This design was run with a modified .lib file in place of the original IHP SG13G2 PDK's. Gate delays, capacitances and power were changed (see the excerpt below), so these are not the results of the original IHP SG13G2. The PDK's .lef, .gds and wire RC files are unchanged.

File: src/rtl/bcd_pkg.sv
// Shared types and constants for the binary-to-BCD conversion blocks.
// Also provides the minimum digit count needed to represent a binary word of a given width.
package bcd_pkg;

    typedef enum logic [1:0] {IDLE, SHIFT, DONE} state_t;

    localparam int unsigned BCD_DIGIT_W    = 4;
    localparam logic [3:0]  BCD_ADJ_THRESH = 4'd5;
    localparam logic [3:0]  BCD_ADJ_ADD    = 4'd3;

    // Decimal digits needed to hold 2^bin_w - 1.
    function automatic int unsigned bcd_min_digits(input int unsigned bin_w);
        longint unsigned maxv;
        int unsigned     d;
        maxv = (64'd1 << bin_w) - 64'd1;
        d    = 1;
        while (maxv > 64'd9) begin
            maxv = maxv / 64'd10;
            d    = d + 1;
        end
        return d;
    endfunction

endpackage

File: src/rtl/bcd_digit_adjust.sv
// Double-dabble correction for one BCD digit: adds 3 when the digit is 5 or more,
// so that the following left shift carries correctly into the next decimal digit.
module bcd_digit_adjust
    import bcd_pkg::*;
(
    input  logic [BCD_DIGIT_W-1:0] digit,
    output logic [BCD_DIGIT_W-1:0] adjusted
);

    // 4-bit add, no carry out: input never exceeds 9, so the result is at most 12.
    assign adjusted = (digit >= BCD_ADJ_THRESH) ? digit + BCD_ADJ_ADD : digit;

endmodule

File: src/rtl/bin_to_bcd_seq.sv
// Iterative shift-and-add-3 binary to packed BCD converter, one bit per clock,
// with valid/ready handshakes on input and output.
module bin_to_bcd_seq
    import bcd_pkg::*;
#(
    parameter int unsigned BIN_W  = 8,
    parameter int unsigned DIGITS = 3
) (
    input  logic                          clk,
    input  logic                          rst_n,
    input  logic                          in_valid,
    output logic                          in_ready,
    input  logic [BIN_W-1:0]              in_bin,
    output logic                          out_valid,
    input  logic                          out_ready,
    output logic [BCD_DIGIT_W*DIGITS-1:0] out_bcd,
    output logic                          busy
);

    localparam int unsigned BCD_W = BCD_DIGIT_W * DIGITS;
    localparam int unsigned CNT_W = $clog2(BIN_W + 1);

    if (BIN_W < 1 || BIN_W > 32) begin : g_bad_bin_w
        $error("bin_to_bcd_seq: BIN_W must be in 1..32");
    end
    if (DIGITS < bcd_min_digits(BIN_W)) begin : g_bad_digits
        $error("bin_to_bcd_seq: DIGITS too small for BIN_W");
    end

    state_t             state_q, state_d;
    logic [BIN_W-1:0]   bin_q, bin_d;
    logic [BCD_W-1:0]   bcd_q, bcd_d;
    logic [CNT_W-1:0]   cnt_q, cnt_d;
    logic [BCD_W-1:0]   bcd_adj;
    logic [BCD_W+BIN_W-1:0] shifted;

    for (genvar i = 0; i < DIGITS; i++) begin : g_adj
        bcd_digit_adjust u_adj (
            .digit    (bcd_q[BCD_DIGIT_W*i +: BCD_DIGIT_W]),
            .adjusted (bcd_adj[BCD_DIGIT_W*i +: BCD_DIGIT_W])
        );
    end

    // Binary MSB enters digit 0 bit 0.
    assign shifted = {bcd_adj, bin_q} << 1;

    always_comb begin
        state_d = state_q;
        bin_d   = bin_q;
        bcd_d   = bcd_q;
        cnt_d   = cnt_q;
        unique case (state_q)
            IDLE: begin
                if (in_valid) begin
                    bin_d   = in_bin;
                    bcd_d   = '0;
                    cnt_d   = CNT_W'(BIN_W);
                    state_d = SHIFT;
                end
            end
            SHIFT: begin
                {bcd_d, bin_d} = shifted;
                cnt_d          = cnt_q - CNT_W'(1);
                if (cnt_q == CNT_W'(1)) begin
                    state_d = DONE;
                end
            end
            DONE: begin
                if (out_ready) begin
                    state_d = IDLE;
                end
            end
            default: state_d = IDLE;
        endcase
    end

    always_ff @(posedge clk or negedge rst_n) begin
        if (!rst_n) begin
            state_q <= IDLE;
            bin_q   <= '0;
            bcd_q   <= '0;
            cnt_q   <= '0;
        end else begin
            state_q <= state_d;
            bin_q   <= bin_d;
            bcd_q   <= bcd_d;
            cnt_q   <= cnt_d;
        end
    end

    assign in_ready  = (state_q == IDLE);
    assign busy      = (state_q == SHIFT);
    assign out_valid = (state_q == DONE);
    assign out_bcd   = bcd_q;

endmodule

File: config.mk
export PLATFORM = ihp-sg13g2
export DESIGN_NAME = bin_to_bcd_seq
export DESIGN_NICKNAME = d
export VERILOG_FILES = /design/src/rtl/bcd_pkg.sv /design/src/rtl/bcd_digit_adjust.sv /design/src/rtl/bin_to_bcd_seq.sv
export SDC_FILE = /design/constraint.sdc
export NUM_CORES = 1
export LEC_CHECK = 0
export BUFFER_PORTS_ARGS = -buffer_cell sg13g2_buf_4
export CORE_MARGIN = 30
export CORE_UTILIZATION = 50
export DETAILED_ROUTE_END_ITERATION = 10
export GPL_TIMING_DRIVEN = 0
export LIB_FILES = /design/modified/sg13g2_stdcell_typ_1p20V_25C.lib
export PLACE_DENSITY = 0.82
export SLEW_MARGIN = 40
export SYNTH_ARGS = -nofsm -noshare
export SYNTH_HDL_FRONTEND = slang
export SYNTH_SLANG_ARGS = --single-unit
File: constraint.sdc
create_clock -name clk -period 0.8 [get_ports clk]
set_input_delay 0.16 -clock clk [delete_from_list [all_inputs] [get_ports clk]]
set_output_delay 0.16 -clock clk [all_outputs]
set_load 0.02 [all_outputs]
File: ihp-sg13g2_excerpts/config.mk
# From ihp-sg13g2/config.mk (excerpt)
# The design's config.mk overrides what is set with ?=.
export DONT_USE_CELLS += \
sg13g2_lgcp_1 \
sg13g2_sighold \
sg13g2_slgcp_1 \
sg13g2_dfrbp_2
export IO_PLACER_V ?= Metal2
export IO_PLACER_H ?= Metal3
export MIN_ROUTING_LAYER    ?= Metal2
export MAX_ROUTING_LAYER    ?= Metal5
File: ihp-sg13g2_excerpts/tech.lef
# From ihp-sg13g2/lef/sg13g2_tech.lef (excerpt)
LAYER Metal2
  TYPE ROUTING ;
  DIRECTION VERTICAL ;
  PITCH 0.48 ;
  WIDTH 0.20 ;
END Metal2
LAYER Metal3
  TYPE ROUTING ;
  DIRECTION HORIZONTAL ;
  PITCH 0.42 ;
  WIDTH 0.20 ;
END Metal3
LAYER Metal4
  TYPE ROUTING ;
  DIRECTION VERTICAL ;
  PITCH 0.48 ;
  WIDTH 0.20 ;
END Metal4
LAYER Metal5
  TYPE ROUTING ;
  DIRECTION HORIZONTAL ;
  PITCH 0.42 ;
  WIDTH 0.20 ;
END Metal5
# From ihp-sg13g2/lef/sg13g2_stdcell.lef (excerpt)
SITE CoreSite
  CLASS CORE ;
  SIZE 0.48 BY 3.78 ;
END CoreSite
File: ihp-sg13g2_excerpts/setRC.tcl
# From ihp-sg13g2/setRC.tcl (excerpt)
# Resistance in kohm and capacitance in pF, per um of wire. Final timing uses extracted values instead.
set_layer_rc -layer Metal2 -resistance 2.53519E-03 -capacitance 1.69121E-04
set_layer_rc -layer Metal3 -resistance 1.54329E-03 -capacitance 1.82832E-04
set_layer_rc -layer Metal4 -resistance 6.31424E-04 -capacitance 1.66454E-04
set_layer_rc -layer Metal5 -resistance 6.84051E-04 -capacitance 8.57431E-05
set_wire_rc -signal -resistance 2.07259E-03 -capacitance 1.73072E-04
set_wire_rc -clock -resistance 2.48603E-03 -capacitance 1.44812E-04
File: ihp-sg13g2_excerpts/modified/cells.lib
/* Modified .lib (not the original IHP SG13G2 values) */
/* An excerpt, not the whole library; the values are the modified ones that the flow read. Cells:
   for some kinds of gate, the type with the most total area after synthesis (run 1). Some cells of
   the worst setup path after synthesis (run 1) are included. Some of that path's arcs have their
   delay table, with only the index points near the path's slews and loads. Of an arc's conditions,
   only those that set its delay on the path are kept. Further tables are examples, with their first
   few index points only. Other cells, attributes and tables are omitted. */
/* /design/modified/sg13g2_stdcell_typ_1p20V_25C.lib (modified) */
library (sg13g2_stdcell_typ_1p20V_25C) {
  delay_model : table_lookup;
  capacitive_load_unit (1,pf);
  leakage_power_unit : "1pW";
  time_unit : "1ns";
  voltage_unit : "1V";
  nom_voltage : 1.2;
  power_lut_template (POWER_7x7ds1) {
    variable_1 : input_transition_time;
    variable_2 : total_output_net_capacitance;
  }
  lu_table_template (TIMING_DELAY_7x7ds1) {
    variable_1 : input_net_transition;
    variable_2 : total_output_net_capacitance;
  }
  power_lut_template (passive_POWER_7x1ds1) {
    variable_1 : input_transition_time;
  }
  cell (sg13g2_a21o_1) {
    area : 12.7008;
    cell_leakage_power : 74.3991;
    pin (X) {
      direction : "output";
      function : "((A1*A2)+B1)";
      timing () {
        related_pin : "A1";
        timing_sense : positive_unate;
        timing_type : combinational;
        cell_rise (TIMING_DELAY_7x7ds1) {
          index_1 ("0.0186, 0.0966");
          index_2 ("0.001, 0.0234, 0.039");
          values ( \
            "0.054115, 0.101478, 0.130967", \
            "0.0781508, 0.125598, 0.155072" \
          );
        }
      }
      internal_power () {
        related_pin : "B1";
        rise_power (POWER_7x7ds1) {
          index_1 ("0.0186, 0.0966");
          index_2 ("0.001, 0.0234, 0.039");
          values ( \
            "0.00589555, 0.0062881, 0.00628945", \
            "0.00555971, 0.00589285, 0.00601934" \
          );
        }
      }
    }
    pin (A1) {
      direction : "input";
      capacitance : 0.0034785;
    }
    pin (A2) {
      direction : "input";
      capacitance : 0.0035934;
    }
    pin (B1) {
      direction : "input";
      capacitance : 0.00336849;
    }
  }
  cell (sg13g2_buf_8) {
    area : 23.5872;
    cell_leakage_power : 284.003;
    pin (X) {
      direction : "output";
      function : "A";
      timing () {
        related_pin : "A";
        timing_sense : positive_unate;
        timing_type : combinational;
        cell_fall (TIMING_DELAY_7x7ds1) {
          index_1 ("0.0186, 0.0966");
          index_2 ("0.001, 0.1872");
          values ( \
            "0.0453894, 0.0925805", \
            "0.0721426, 0.120205" \
          );
        }
      }
    }
    pin (A) {
      direction : "input";
      capacitance : 0.0106216;
    }
  }
  cell (sg13g2_dfrbpq_1) {
    area : 48.9888;
    cell_leakage_power : 301.204;
    pin (Q) {
      direction : "output";
      function : "IQ";
      timing () {
        related_pin : "CLK";
        timing_sense : non_unate;
        timing_type : rising_edge;
        cell_fall (TIMING_DELAY_7x7ds1) {
          index_1 ("0.0186, 0.0966, 0.174");
          index_2 ("0.001, 0.0234");
          values ( \
            "0.135771, 0.184024", \
            "0.168867, 0.217231", \
            "0.191116, 0.239454" \
          );
        }
      }
    }
    pin (CLK) {
      direction : "input";
      capacitance : 0.00312974;
      internal_power () {
        rise_power (passive_POWER_7x1ds1) {
          index_1 ("0.0186, 0.0966, 0.174");
          values ( \
            "0.0152446, 0.0147115, 0.0147479" \
          );
        }
      }
    }
    pin (D) {
      direction : "input";
      capacitance : 0.00160417;
    }
    pin (RESET_B) {
      direction : "input";
      capacitance : 0.00574793;
    }
    ff (IQ,IQN) {
      clear : "RESET_B'";
      clocked_on : "CLK";
      next_state : "D";
    }
  }
  cell (sg13g2_inv_1) {
    area : 5.4432;
    cell_leakage_power : 56.0728;
    pin (Y) {
      direction : "output";
      function : "!(A)";
    }
    pin (A) {
      direction : "input";
      capacitance : 0.00332624;
    }
  }
  cell (sg13g2_inv_8) {
    area : 18.144;
    pin (Y) {
      direction : "output";
      function : "!(A)";
      timing () {
        related_pin : "A";
        timing_sense : negative_unate;
        timing_type : combinational;
        cell_rise (TIMING_DELAY_7x7ds1) {
          index_1 ("0.0186, 0.0966, 0.174");
          index_2 ("0.001, 0.1872");
          values ( \
            "0.0122488, 0.0634709", \
            "0.0225372, 0.0952612", \
            "0.0274525, 0.120497" \
          );
        }
      }
    }
    pin (A) {
      direction : "input";
      capacitance : 0.0260428;
    }
  }
  cell (sg13g2_mux2_1) {
    area : 18.144;
    cell_leakage_power : 152.73;
    pin (X) {
      direction : "output";
      function : "(!S*A0)+(S*A1)";
      timing () {
        related_pin : "S";
        timing_sense : negative_unate;
        timing_type : combinational;
        when : "(A0 * !A1)";
        cell_fall (TIMING_DELAY_7x7ds1) {
          index_1 ("0.0186, 0.0966");
          index_2 ("0.001, 0.0234");
          values ( \
            "0.128905, 0.190356", \
            "0.159953, 0.221337" \
          );
        }
      }
      internal_power () {
        related_pin : "S";
        rise_power (POWER_7x7ds1) {
          index_1 ("0.0186, 0.0966, 0.174");
          index_2 ("0.001, 0.0234, 0.039");
          values ( \
            "0.0120721, 0.0125783, 0.0126149", \
            "0.0119506, 0.0124312, 0.0125088", \
            "0.0119091, 0.0122955, 0.0123774" \
          );
        }
      }
    }
    pin (A0) {
      direction : "input";
      capacitance : 0.00380935;
    }
    pin (A1) {
      direction : "input";
      capacitance : 0.00395192;
    }
    pin (S) {
      direction : "input";
      capacitance : 0.00691892;
    }
  }
  cell (sg13g2_nand2b_2) {
    area : 14.5152;
    pin (Y) {
      direction : "output";
      function : "!(!A_N*B)";
      timing () {
        related_pin : "A_N";
        timing_sense : positive_unate;
        timing_type : combinational;
        cell_fall (TIMING_DELAY_7x7ds1) {
          index_1 ("0.0186, 0.0966, 0.174");
          index_2 ("0.001, 0.0468, 0.078");
          values ( \
            "0.0774765, 0.173174, 0.234576", \
            "0.112596, 0.208501, 0.269981", \
            "0.136656, 0.233741, 0.295244" \
          );
        }
      }
    }
    pin (A_N) {
      direction : "input";
      capacitance : 0.0027496;
    }
    pin (B) {
      direction : "input";
      capacitance : 0.00701958;
    }
  }
  cell (sg13g2_nand3_1) {
    area : 9.072;
    cell_leakage_power : 62.7731;
    pin (Y) {
      direction : "output";
      function : "!(A*B*C)";
    }
    pin (A) {
      direction : "input";
      capacitance : 0.00359971;
    }
    pin (B) {
      direction : "input";
      capacitance : 0.00376186;
    }
    pin (C) {
      direction : "input";
      capacitance : 0.00372396;
    }
  }
  cell (sg13g2_nor2_1) {
    area : 7.2576;
    cell_leakage_power : 41.4618;
    pin (Y) {
      direction : "output";
      function : "!(A+B)";
      timing () {
        related_pin : "A";
        timing_sense : negative_unate;
        timing_type : combinational;
        cell_rise (TIMING_DELAY_7x7ds1) {
          index_1 ("0.0186, 0.0966");
          index_2 ("0.001, 0.0234");
          values ( \
            "0.0322999, 0.133146", \
            "0.0505202, 0.157111" \
          );
        }
      }
    }
    pin (A) {
      direction : "input";
      capacitance : 0.00322312;
    }
    pin (B) {
      direction : "input";
      capacitance : 0.0030942;
    }
  }
  cell (sg13g2_o21ai_1) {
    area : 9.072;
    cell_leakage_power : 60.7872;
    pin (Y) {
      direction : "output";
      function : "!((A1+A2)*B1)";
      timing () {
        related_pin : "A1";
        timing_sense : negative_unate;
        timing_type : combinational;
        cell_rise (TIMING_DELAY_7x7ds1) {
          index_1 ("0.0186, 0.0966");
          index_2 ("0.001, 0.0234");
          values ( \
            "0.05481, 0.183374", \
            "0.0781856, 0.209946" \
          );
        }
      }
    }
    pin (A1) {
      direction : "input";
      capacitance : 0.00387728;
    }
    pin (A2) {
      direction : "input";
      capacitance : 0.00384169;
    }
    pin (B1) {
      direction : "input";
      capacitance : 0.00369107;
    }
  }
  cell (sg13g2_or4_1) {
    area : 14.5152;
    cell_leakage_power : 67.0189;
    pin (X) {
      direction : "output";
      function : "(A+B+C+D)";
      timing () {
        related_pin : "A";
        timing_sense : positive_unate;
        timing_type : combinational;
        cell_rise (TIMING_DELAY_7x7ds1) {
          index_1 ("0.0186, 0.0966, 0.174");
          index_2 ("0.001, 0.0234, 0.039");
          values ( \
            "0.0466095, 0.0946618, 0.125149", \
            "0.0763347, 0.124281, 0.154779", \
            "0.0968753, 0.145674, 0.176061" \
          );
        }
      }
    }
    pin (A) {
      direction : "input";
      capacitance : 0.00367475;
    }
    pin (B) {
      direction : "input";
      capacitance : 0.00354595;
    }
    pin (C) {
      direction : "input";
      capacitance : 0.00349943;
    }
    pin (D) {
      direction : "input";
      capacitance : 0.00338285;
    }
  }
  cell (sg13g2_xnor2_1) {
    area : 14.5152;
    cell_leakage_power : 149.971;
    pin (Y) {
      direction : "output";
      function : "!(A^B)";
      timing () {
        related_pin : "A";
        timing_sense : non_unate;
        timing_type : combinational;
        cell_rise (TIMING_DELAY_7x7ds1) {
          index_1 ("0.0186, 0.0966");
          index_2 ("0.001, 0.0234, 0.039");
          values ( \
            "0.0505884, 0.173366, 0.257003", \
            "0.0762022, 0.203282, 0.287257" \
          );
        }
      }
    }
    pin (A) {
      direction : "input";
      capacitance : 0.00781429;
    }
    pin (B) {
      direction : "input";
      capacitance : 0.00707275;
    }
  }
}
# results with the modified .lib
# Yosys cells after proc, flatten, opt, wreduce, memory -nomap -nowiden
# Index checks and enable logic that the tools add are counted.
[word_totals]
regBits = 26
inputBits = 12
out_inout_bits = 15
word_cells = 34
[classes]
add_sub_neg = 4
magnitude_cmp = 3
eq_ne = 6
mux = 13
n_reduce_logical = 4
[ops]
columns = ["cell", "count"]
rows = [
  ["$pmux W12 S2", 1],
  ["$pmux W8 S2", 1],
  ["$ge A4 B3 Y1 const B", 3],
  ["$mux W12", 1],
  ["$mux W4", 3],
  ["$add A4 B2 Y4 const B", 2],
  ["$mux W8", 1],
  ["$pmux W4 S2", 1],
  ["$mux W2", 3],
  ["$pmux W2 S3", 1],
  ["$eq A4 B1 Y1 const B", 1],
  ["$ne A2 B1 Y1 const B", 2],
  ["$sub A4 B1 Y4 const B", 1],
  ["$add A3 B2 Y3 const B", 1],
  ["$mux W3", 1],
  ["$reduce_and A3 Y1", 1],
  ["$eq A2 B1 Y1 const B", 1],
  ["$eq A2 B2 Y1 const B", 1],
  ["$logic_not A2 Y1", 1],
  ["$ne A2 B2 Y1 const B", 1],
  ["$reduce_and A2 Y1", 1],
  ["$reduce_bool A2 Y1", 1],
]

# Longest topological paths before layout
# Gate-level depths: netlist (run 1).
[logic_depth]
depth_word = 3
ltp_mapped = 7
ltp_nobuf = 4

# Cells and area by module
# A second synthesis (run 1) with hierarchy kept.
[unflattened]
cells_unflattened = 139
area_unflattened_um2 = 2601.7
[by_module_without_submodules]
columns = ["module", "instances", "cells_each", "area_each_um2"]
rows = [
  ["bin_to_bcd_seq", 1, 100, 2182.7],
  ["bcd_digit_adjust", 3, 13, 139.7],
]

# Worst setup path before layout (run 1)
# OpenSTA, ideal clock, no wires.
[synth_timing]
path_type = "register to register"
startpoint = "reg state_q[1]"
endpoint = "reg bin_q[7]"
setup_time_ns = 0.107
arrival_ns = 0.693
required_time_ns = 0.693
setup_slack_ns = 0.001
stages_incl_launch_ff = 8
path_buffers = 3
synth_period_minus_slack_ns = 0.799
path_cell_list = "dfrbpq_1 buf_8 nand2b_2 buf_8 inv_8 buf_16 mux2_1 mux2_1"
[synth_via]
elab_chain_len = 3
word_cells_on_any_way = 6
cone_classes = "eq/ne (2); mux (1); reduce/logical (3)"
[synth_rtl]
columns = ["element", "line", "rtl"]
rows = [
  ["start: declaration", "bin_to_bcd_seq.sv:30", "state_t state_q, state_d;"],
  ["start signal: assignment", "bin_to_bcd_seq.sv:84", "state_q <= state_d;"],
  ["$eq A2 B1 Y1 (*)", "n/a", ""],
  ["net busy", "bin_to_bcd_seq.sv:17", "output logic busy"],
  ["$reduce_bool A2 Y1 (no source line)", "n/a", ""],
  ["$reduce_and A2 Y1 (no source line)", "n/a", ""],
  ["end signal: assignment", "bin_to_bcd_seq.sv:85", "bin_q <= bin_d;"],
  ["end: declaration", "bin_to_bcd_seq.sv:31", "logic [BIN_W-1:0] bin_q, bin_d;"],
]
# Mark *: on every way through the listed nets, which the timed path passes. The rest lies on a longest branch.
# A chain may end at the register's enable or synchronous reset.

# Final worst setup path (run 1)
[layout_timing]
startpoint = "reg state_q[1]"
endpoint = "out busy"
[layout_via]
elab_chain_len = 1
[layout_rtl]
columns = ["element", "line", "rtl"]
rows = [
  ["$eq A2 B1 Y1", "bin_to_bcd_seq.sv:92", "assign busy = (state_q == SHIFT);"],
  ["end: declaration", "bin_to_bcd_seq.sv:17", ""],
]
# No other way between the ends.

# Use of the excerpt's cells after synthesis (run 1)
[synth_cells_by_type]
columns = ["cell_type", "count", "total_area_um2"]
rows = [
  ["dfrbpq_1", 26, 1273.7],
  ["mux2_1", 16, 290.3],
  ["a21o_1", 10, 127.0],
  ["nand3_1", 14, 127.0],
  ["o21ai_1", 14, 127.0],
  ["nor2_1", 8, 58.1],
  ["or4_1", 4, 58.1],
  ["inv_1", 10, 54.4],
  ["buf_8", 2, 47.2],
  ["xnor2_1", 2, 29.0],
  ["inv_8", 1, 18.1],
  ["nand2b_2", 1, 14.5],
  ["other types (14)", 30, 335.6],
  ["total", 138, 2560.1],
]

# Cell delays on the worst setup path before layout (run 1)
# OpenSTA, ideal clock, no wires.
[synth_path_start]
path_type = "register to register"
launch_clock_arrival_ns = 0.0000
[synth_path_arcs]
columns = ["cell_type", "pins", "edge_in_out", "input_transition_ns", "fanout", "load_pF", "cell_delay_ns"]
rows = [
  ["dfrbpq_1", "CLK->Q", "rise->fall", 0.0000, 1, 0.0104, 0.1482],
  ["buf_8", "A->X", "fall->fall", 0.0366, 10, 0.0283, 0.0585],
  ["nand2b_2", "A_N->Y", "fall->fall", 0.0192, 1, 0.0104, 0.0975],
  ["buf_8", "A->X", "fall->fall", 0.0461, 10, 0.0571, 0.0691],
  ["inv_8", "A->Y", "fall->rise", 0.0270, 7, 0.0634, 0.0313],
  ["buf_16", "A->X", "rise->rise", 0.0305, 10, 0.0575, 0.0525],
  ["mux2_1", "S->X", "rise->fall", 0.0206, 1, 0.0038, 0.1373],
  ["mux2_1", "A0->X", "fall->fall", 0.0349, 1, 0.0016, 0.0984],
]
[synth_capture]
arrival_ns = 0.6929
required_time_ns = 0.6934
setup_slack_ns = 0.0006

# results with the modified .lib
==> impl_results.md, run 1 <==
* Routed WL at 5550 um
* Die width at 132 um
* Maximum vdd ir drop at 14.7 mV
* Final Hold Viols at 0
* CTS root buf: buf_4
* Clock sinks at 26
* Layout cell share with drive strength beyond 1 at 26.2%
* Power share of the sequential group at 49.7%
* Final GP Congestion at 0.505
* Max layer used: Metal4
* Slowest stage cell, crit path: dfrbpq_2
* Via count at 1239
* Max Clk Rate at between 1 and 1.5 GHz
* Crit path capture type: output port
* Cell row count at 18
* Io pins at 27
* Initial DRC count at 47
* Max stage delay on crit path at 0.18 ns
* Initial Util at between 50% and 60%
* Arrival @ worst endpoint at 0.68 ns
* Yosys top cell area share at 49.8%
* Metal4 wire len at about 270 um
* Synthesized area at about 2600 um2
* Largest net degree at the start of global routing at 9
* Most common flop cell mapped by yosys: dfrbpq_1
* TritonCTS buffer count at 5
* CTS Buffer Depth at 2
* Drt first pass iters at 4
* Sequential area share after synthesis at 49.8%
* Setup CP Type: reg -> out
* Core area at between 4000 and 5000 um2
* NetSw at 2.03 mW
* Clock power frac at 7.5%
* Area contributors post-synth: dfrbpq_1, mux2_1, a21o_1, nand3_1, o21ai_1
* Failing checks: setup timing
* # Taps at 0
* WL Metal2 at 3060 um
* Max-fanout violation count at 0
* Post-Syn Area per Cell at 18.6 um2
* Area growth from synthesis to layout at 30.2%
* Diode count at 0
* DP Wirelength at 4040 um
* Dpl cells at 176
* Synth area leader: dfrbpq_1
* Kind of start point of the critical path: register
* Clock slew at reported path FFs at about 0.040 ns
* Layout net count at 203
* Maximum capacitance violations at 0
* Tot GR Track Use at 4.46%
* Layout fillers at 226
* Post-Syn Nets at 150
* Delay-heaviest family, CP: buffers and inverters
* Util after Layout at 69.0%
* Initial antenna violation count at 0
* Number of I/O port buffers at 26
* CP dominant cell by count: buf_16
* Mapped Cells at approximately 140
* Slew Limit Fails at 0
* Clk Latency, worst-skew pair at roughly 0.14 ns
* Outcome: complete, but fails checks
* Setup-failing EPs final at 11
* Pre-CTS WS at -0.515 ns
* Number of global-route vias before repair at 1271
* Logic gate share of total power at approximately 43%
* Via-to-Cell Ratio at roughly 6.5
* R2R setup slack at -0.04 ns
* Power, Total at 7.99 mW
* Final WS setup at -0.0408 ns
* Final worst-path cycle share at 105%
* Htree depth at 2
* CTS tree: built
* FF+latch count, synth at 26
* Antenna-violating nets left at 0
* Slew @ Worst Pin at 0.186 ns
* Drt wl/cell at 29.1 um
* Relative slew slack at about 93%
* Hold WC Path Type: in -> reg
* Cell-internal power at 5.96 mW
* Die height at 132 um
* Grt total ovfl at 0
* Clock Skew at 0.00192 ns
* Cell variety after synth at 26
* Ys Warns at 1
* Worst path bufs/invs at 5
* RSZ-0062 raised after global routing: yes
* Worst-path cell chain: nand2b_2, buf_8, inv_8, buf_16, buf_16, buf_16
* Sw Ratio at 25.4%
* First-pass GRT wire length at 8740 um
* Final Non-Filler Cells at 191
* Drt drc at 0
* WL Metal3 at 2220 um
* Critical path fanouts, max at 5
* Crit path required time at around 0.64 ns
* Leak pwr at 60.9 nW
* Post-route minimum period at 0.841 ns
* Die ar. at between 15000 and 20000 um2
* PD cells at 2400 nW/um2
synth_stat cells, types with 3 or more instances:
library cell	n
mux2_1	16
inv_1	10
or2_1	4
a221oi_1	3
nand3_1	14
dfrbpq_1	26
a21oi_1	3
nor2_1	8
a21o_1	10
nand2_1	4
or4_1	4
nor2b_1	3
o21ai_1	14
nand3b_1	4
registers in the layout, summed over array words and instances, names as in the netlist:
register / cells
bin_q: 8
cnt_q: 4
out_bcd: 12
state_q: 2
power by group through the flow:
stage / clock, mW / sequential [mW] / combinational [mW]
floorplan: 0 / 3.98 / 1.88
finish: 0.598 / 3.97 / 3.42
global route: 0.671 / 4.03 / 3.63
CTS: 0.618 / 3.96 / 3.34
global placement: 0 / 3.93 / 2.65
detailed placement: 0 / 3.98 / 2.78
final timing paths:
path,startpoint,endpoint,cells after the start
max reg2reg,state_q[1],bin_q[7],7
min in group asynchronous,rst_n,state_q[0],3
max,state_q[1],busy,6
max in group asynchronous,rst_n,bin_q[7],3
min,in_bin[0],bin_q[0],3
min reg2reg,bin_q[7],out_bcd[0],1
stage by stage:
stage	hold WS (ns)	setup TNS [ns]	instance area, um2
2_1_floorplan	0.239	0	2560
3_3_place_gp	0.250	-0.0263	2940
3_5_place_dp	0.251	-6.67	3020
4_1_cts	0.151	-0.911	3310
5_1_grt	0.166	-0.773	3330
6_report	0.157	-0.160	3330
layer usage:
layer / GRT usage, % / vias up
Metal5: 0 / -
Metal4: 0 / 0
Metal3: 6.17 / 52
Metal2: 12.4 / 565
Metal1: - / 622
cells in the final DEF, fill, tap and decap left out, types with 2 or more instances in the layout:
cell | synthesis | routed
buf_16 | 1 | 4
or4_1 | 4 | 4
buf_8 | 2 | 4
buf_4 | 0 | 32
or2_1 | 4 | 4
dfrbpq_1 | 26 | 24
nand2_1 | 4 | 4
nand3b_1 | 4 | 4
xnor2_1 | 2 | 2
a21o_1 | 10 | 10
a221oi_1 | 3 | 3
buf_1 | 2 | 15
a21oi_1 | 3 | 3
dfrbpq_2 | 0 | 2
buf_2 | 1 | 2
mux2_1 | 16 | 16
inv_1 | 10 | 12
nor2b_1 | 3 | 2
nor2_1 | 8 | 7
o21ai_1 | 14 | 14
nand3_1 | 14 | 14
nor2_2 | 1 | 2
what timing repair did:
item / 4_1_cts / 5_1_grt
resized for setup: 24 / 6
pin swaps: 1 / 3
endpoints found under the setup margin: 29 / 24
setup buffers: 9 / 4
hold buffers: 0 / 0
kinds of logic after synthesis:
family / count (synthesis) / share of synthesized area, %
XOR/XNOR: 2 / 1.13
AND/OR/NAND/NOR: 46 / 17.3
buffers and inverters: 17 / 7.37
multiplexers: 16 / 11.3
AO/OA/AOI/OAI: 31 / 13.1
flip-flops: 26 / 49.8
worst min-delay path, stage by stage:
cell and delay, ns:
buf_4 0.04, nand3_1 0.03, nand2_1 0.04
layout make-up:
type | instances | area [um2] | area share, %
plain buffers | 3 | 61.7 | 1.85
clock buffers | 5 | 72.6 | 2.18
clock inverters | 2 | 10.9 | 0.327
repair buffers | 49 | 733 | 22.0
inverters | 11 | 72.6 | 2.18
flip-flops and latches | 26 | 1280 | 38.3
multi-input cells | 95 | 1100 | 33.2
(Power assumes the default switching activity.)
==> run 2, diff against run 1 <==
- CORE_UTILIZATION: 50 -> 45
- CTS_BUF_LIST: unset -> sg13g2_buf_4 sg13g2_buf_8
- PLACE_DENSITY: 0.82 -> 0.75
# results with the modified .lib
==> run 2 against run 1 <==
  * The flow still finishes with violations (setup timing)
  * Flip-flop and latch count unchanged
  * Non-clock buffer count increased by 1
  * Final cell count increased by 0.52%
  * Power decreased by 2.0%
  * Critical path type is now reg -> reg
  * Die area increased by 6.0%
  * Clock-buffer cell count unchanged
==> impl_results.md, run 2 (same netlist as run 1, synthesis figures left out) <==
* Clock slew at reported path FFs at 0.04 ns
* Maximum vdd ir drop at ~15 mV
* Relative slew slack at between 90% and 100%
* Leak pwr at a little under 80 nW
* Io pins at 27
* DP Wirelength at 4110 um
* Final Non-Filler Cells at 192
* # Taps at 0
* Crit path required time at 0.82 ns
* Hold WC Path Type: in -> reg
* Initial antenna violation count at 0
* Clock Skew at 0.00550 ns
* CTS tree: built
* Initial DRC count at 60
* Slew Limit Fails at 0
* CTS root buf: buf_4
* Most common cell after layout, fill and taps aside: buf_4
* Routed WL at 5470 um
* Power, Total at 7.83 mW
* Crit path capture type: register
* Cell row count at 19
* Tot GR Track Use at about 4.2%
* WL Metal3 at 2340 um
* Initial Util at 47.6%
* Failing checks: setup timing
* Core area at approximately 5400 um2
* Number of I/O port buffers at 26
* Hold Startpoint: out_ready
* Via count at 1201
* Arrival @ worst endpoint at 0.84 ns
* Die height at 135 um
* Clk Latency, worst-skew pair at about 0.14 ns
* Dpl cells at 175
* Largest register FFs at 12
* Final worst-path cycle share at 102%
* Drt first pass iters at 4
* Diode count at 0
* Die width at 135 um
* Max stage delay on crit path at 0.19 ns
* Final GP Congestion at 0.495
* Die ar. at 18300 um2
* Final WS setup at -0.0154 ns
* Antenna-violating nets left at 0
* WL Metal2 at 3010 um
* Metal4 wire len at approximately 120 um
* Hold slack at 0.156 ns
* Outcome: complete, but fails checks
* Drt drc at 0
* RSZ-0062 raised after global routing: yes
* Via-to-Cell Ratio at between 6 and 7
* TritonCTS buffer count at 5
* Max Clk Rate at 1.23 GHz
* Setup-failing EPs final at 2
* Number of global-route vias before repair at roughly 1200
* Area growth from synthesis to layout at 28.9%
* Setup CP Type: reg -> reg
* Final Hold Viols at 0
* Maximum capacitance violations at 0
* CTS Buffer Depth at 2
* Slew @ Worst Pin at 0.194 ns
* Post-route minimum period at 0.815 ns
* Slowest stage cell, crit path: dfrbpq_1
* Critical path fanouts, max at 8
* Htree depth at 2
* First-pass GRT wire length at 8420 um
* CP startpoint: state_q[0]
* Drt wl/cell at 28.5 um
* Kind of start point of the critical path: register
* Worst-path cell chain: buf_1, buf_4, nor2_2, buf_2, o21ai_1, nand3_1
* Max-fanout violation count at 0
* Delay-heaviest family, CP: buffers and inverters
* Pre-CTS WS at -0.509 ns
* PD cells at 2370 nW/um2
* Grt total ovfl at 0
* Layout net count at 204
* Commonest cells after routing, fill and taps aside: buf_4, dfrbpq_1, mux2_1
* RR Startpoint: state_q[0]
* Layout fillers at 267
* Clock sinks at 26
* Worst path bufs/invs at 3
* Layout cell share with drive strength beyond 1 at a little over a quarter
* Largest net degree at the start of global routing at 9
==> run 2: changes by cell type in the layout (fill, tap and decap cells not counted) <==
cell,previous run,this run
buf_1,15,13
buf_16,4,2
buf_2,2,5
buf_8,4,6
dfrbpq_1,24,25
dfrbpq_2,2,1
==> run 2: report_power, final <==
part | internal, mW | switching [mW]
registers | 3.52 | 0.440
logic | 1.99 | 1.25
clock network | 0.304 | 0.313
total | 5.82 | 2.01
==> run 2: worst paths after layout <==
kind	end	slack, ns	cells past startpoint
worst max register to register	out_bcd[11]	-0.02	6
worst min-delay path	state_q[1]	0.16	3
worst max-delay path	out_bcd[11]	-0.02	6
worst min register to register	out_bcd[0]	0.26	1
max in group asynchronous	bin_q[5]	0.29	3
min in group asynchronous	out_bcd[7]	0.28	2
==> run 2: repair_timing <==
action / 4_1_cts / 5_1_grt
pin swaps: 2 / 2
gates resized for setup: 20 / 10
endpoints found under the hold margin: 0 / 0
cloned: 0 / 0
endpoints found under the setup margin: 26 / 22
setup buffers: 11 / 2
hold buffers: 0 / 0
==> run 2: routing by layer <==
metal   share of wire [%]  track usage (%)  up-vias
Metal3                 43             6.42       22
Metal1                  -                -      622
Metal5                  0                0        -
Metal4                2.2           0.0507        0
Metal2                 55             11.0      557
==> run 2: layout make-up <==
class                   count  area (um2)  share of cell area, %
clock buffers               5        72.6                   2.20
repair buffers             48         655                   19.8
inverters                  11        72.6                   2.20
plain buffers               5         109                   3.30
multi-input cells          95        1100                   33.5
clock inverters             2        10.9                  0.330
flip-flops and latches     26        1280                   38.6
==> run 2: tightest hold or removal path: cells and delay by family <==
kind | cells | cell delay, ns
AO/OA/AOI/OAI | 1 | 0.05
buffers and inverters | 1 | 0.05
AND/OR/NAND/NOR | 1 | 0.02
==> run 2: metrics by stage <==
stage,instance area (um2),utilization (%),setup TNS [ns]
floorplan,2560,-,0
global placement,2940,54.6,-0.0373
detailed placement,3020,56.1,-6.08
CTS,3300,61.4,-0.814
global route,3300,61.4,-0.156
finish,3300,61.4,-0.0200
==> run 3, diff against run 2 <==
- RECOVER_POWER: unset -> 50
# results with the modified .lib
==> run 3 against run 2 <==
  * Critical endpoint unchanged
  * Setup slack hardly changed
  * Highest routed layer unchanged
  * Flip-flop and latch count did not move
  * Largest power group unchanged
  * Final area unchanged
  * The flow still finishes with violations (setup timing)
  * Global-route usage stayed put
  * Clock power hardly changed
  * Power about the same
  * Critical path depth unchanged
  * Combinational power about the same
  * Non-clock buffer count unchanged
  * Fmax barely moved
  * Sequential share of layout area stayed put
==> impl_results.md, run 3 (same netlist as run 1, synthesis figures left out) <==
* Arrival @ worst endpoint at between 0.8 and 0.9 ns
* Core area at 5380 um2
* # Taps at 0
* Max-fanout violation count at 0
* TritonCTS buffer count at 5
* Initial Util at 47.6%
* WL Metal2 at about 3000 um
* Clock sinks at 26
* Relative slew slack at 92.2%
* Most common cell after layout, fill and taps aside: buf_4
* Post-route minimum period at roughly 0.82 ns
* Tot GR Track Use at 4.24%
* Kind of start point of the critical path: register
* Drt wl/cell at 28.5 um
* Io pins at 27
* Maximum capacitance violations at 0
* Maximum vdd ir drop at 15.2 mV
* Die ar. at between 15000 and 20000 um2
* Crit path required time at 0.82 ns
* PD cells at ~2400 nW/um2
* Initial DRC count at 60
* Setup-failing EPs final at 2
* Diode count at 0
* Clock Skew at 0.00550 ns
* Final WS setup at -0.0154 ns
* Number of I/O port buffers at 26
* CTS Buffer Depth at 2
* Cell row count at 19
* CTS root buf: buf_4
* Worst-path cell chain: buf_1, buf_4, nor2_2, buf_2, o21ai_1, nand3_1
* Initial antenna violation count at 0
* Final GP Congestion at 0.495
* Drt first pass iters at 4
* Layout cell share with drive strength beyond 1 at 26.6%
* Max stage delay on crit path at 0.19 ns
* Final worst-path cycle share at 102%
* Max Clk Rate at 1.23 GHz
* First-pass GRT wire length at around 8400 um
* Layout fillers at between 200 and 300
* Setup CP Type: reg -> reg
* Die height at 135 um
* Slew @ Worst Pin at 0.194 ns
* Commonest cells after routing, fill and taps aside: buf_4, dfrbpq_1, mux2_1
* Slowest stage cell, crit path: dfrbpq_1
* Finished Cell Area at 3300 um2
* Routed WL at 5480 um
* CTS tree: built
* DP Area at 3020 um2
* Antenna-violating nets left at 0
* Hold-fix buffers, CTS at 0
* Power, Total at approximately 7.8 mW
* Grt total ovfl at 0
* Die width at 135 um
* Pre-CTS WS at -0.509 ns
* Failing checks: setup timing
* Htree depth at 2
* DP Wirelength at 4110 um
* Slew Limit Fails at 0
* Area growth from synthesis to layout at 28.9%
* Clock slew at reported path FFs at about 0.04 ns
* Drt drc at 0
* Clk Latency, worst-skew pair at 0.14 ns
* Hold WC Path Type: in -> reg
* Metal4 wire len at 125 um
* Outcome: complete, but fails checks
* Via-to-Cell Ratio at 6.30
* Final Hold Viols at 0
* Largest net degree at the start of global routing at 9
* Critical path fanouts, max at 8
* Crit path capture type: register
* Leak pwr at 77.8 nW
* Via count at 1210
* Number of global-route vias before repair at between 1000 and 1500
* WL Metal3 at 2340 um
* Layout net count at 204
* RSZ-0062 raised after global routing: yes
* Largest register FFs at 12
run 3: changes by cell type in the layout (fill, tap and decap cells not counted):
cell	delta
buf_4	-1
dlygate4sd2_1	+1
run 3: power breakdown:
| group | total, mW | internal, mW | switching, mW |
|---|---|---|---|
| clock network | 0.617 | 0.304 | 0.313 |
| logic | 3.25 | 1.99 | 1.26 |
| registers | 3.97 | 3.52 | 0.441 |
| total | 7.83 | 5.82 | 2.01 |
run 3: final timing paths:
check / end / from / slack (ns) / cells after the start
worst min register to register: out_bcd[0] / bin_q[7] / 0.26 / 1
min in group asynchronous: out_bcd[7] / rst_n / 0.35 / 2
worst max-delay path: out_bcd[11] / state_q[0] / -0.02 / 6
worst max register to register: out_bcd[11] / state_q[0] / -0.02 / 6
max in group asynchronous: bin_q[5] / rst_n / 0.22 / 3
worst min-delay path: state_q[1] / out_ready / 0.16 / 3
run 3: final cells by class:
cell class / instances / area, um2 / share of cell area, %
multi-input combinational: 95 / 1100 / 33.5
clock inverter: 2 / 10.9 / 0.330
timing repair buffer: 48 / 655 / 19.8
buffer: 5 / 109 / 3.30
clock buffer: 5 / 72.6 / 2.20
inverter: 11 / 72.6 / 2.20
sequential: 26 / 1280 / 38.6
run 3: stage by stage:
stage	instances	TNS (ns)	util [%]	hold WS, ns
after global placement	164	-0.0373	54.6	0.248
after CTS	192	-0.814	61.4	0.155
final	192	-0.0200	61.4	0.156
after floorplan	138	0	-	0.239
after detailed placement	175	-6.08	56.1	0.248
after global routing	192	-0.156	61.4	0.155
run 3: repair_timing:
action | in CTS | in global routing
pin swaps | 2 | 2
gates resized for setup | 20 | 10
setup endpoints to repair | 26 | 22
setup buffers | 11 | 2
run 3: layer usage:
metal | vias to the layer above | global-route usage [%] | share of wire, %
Metal1 | 621 | - | -
Metal2 | 565 | 11.0 | 55
Metal3 | 24 | 6.42 | 43
Metal4 | 0 | 0.0507 | 2.3
Metal5 | - | 0 | 0
run 3: critical path, delay by kind of cell (launching register included):
kind | cells | cell delay (ns)
simple gates | 2 | 0.14
compound gates | 1 | 0.09
flops | 1 | 0.19
buf+inv | 3 | 0.28
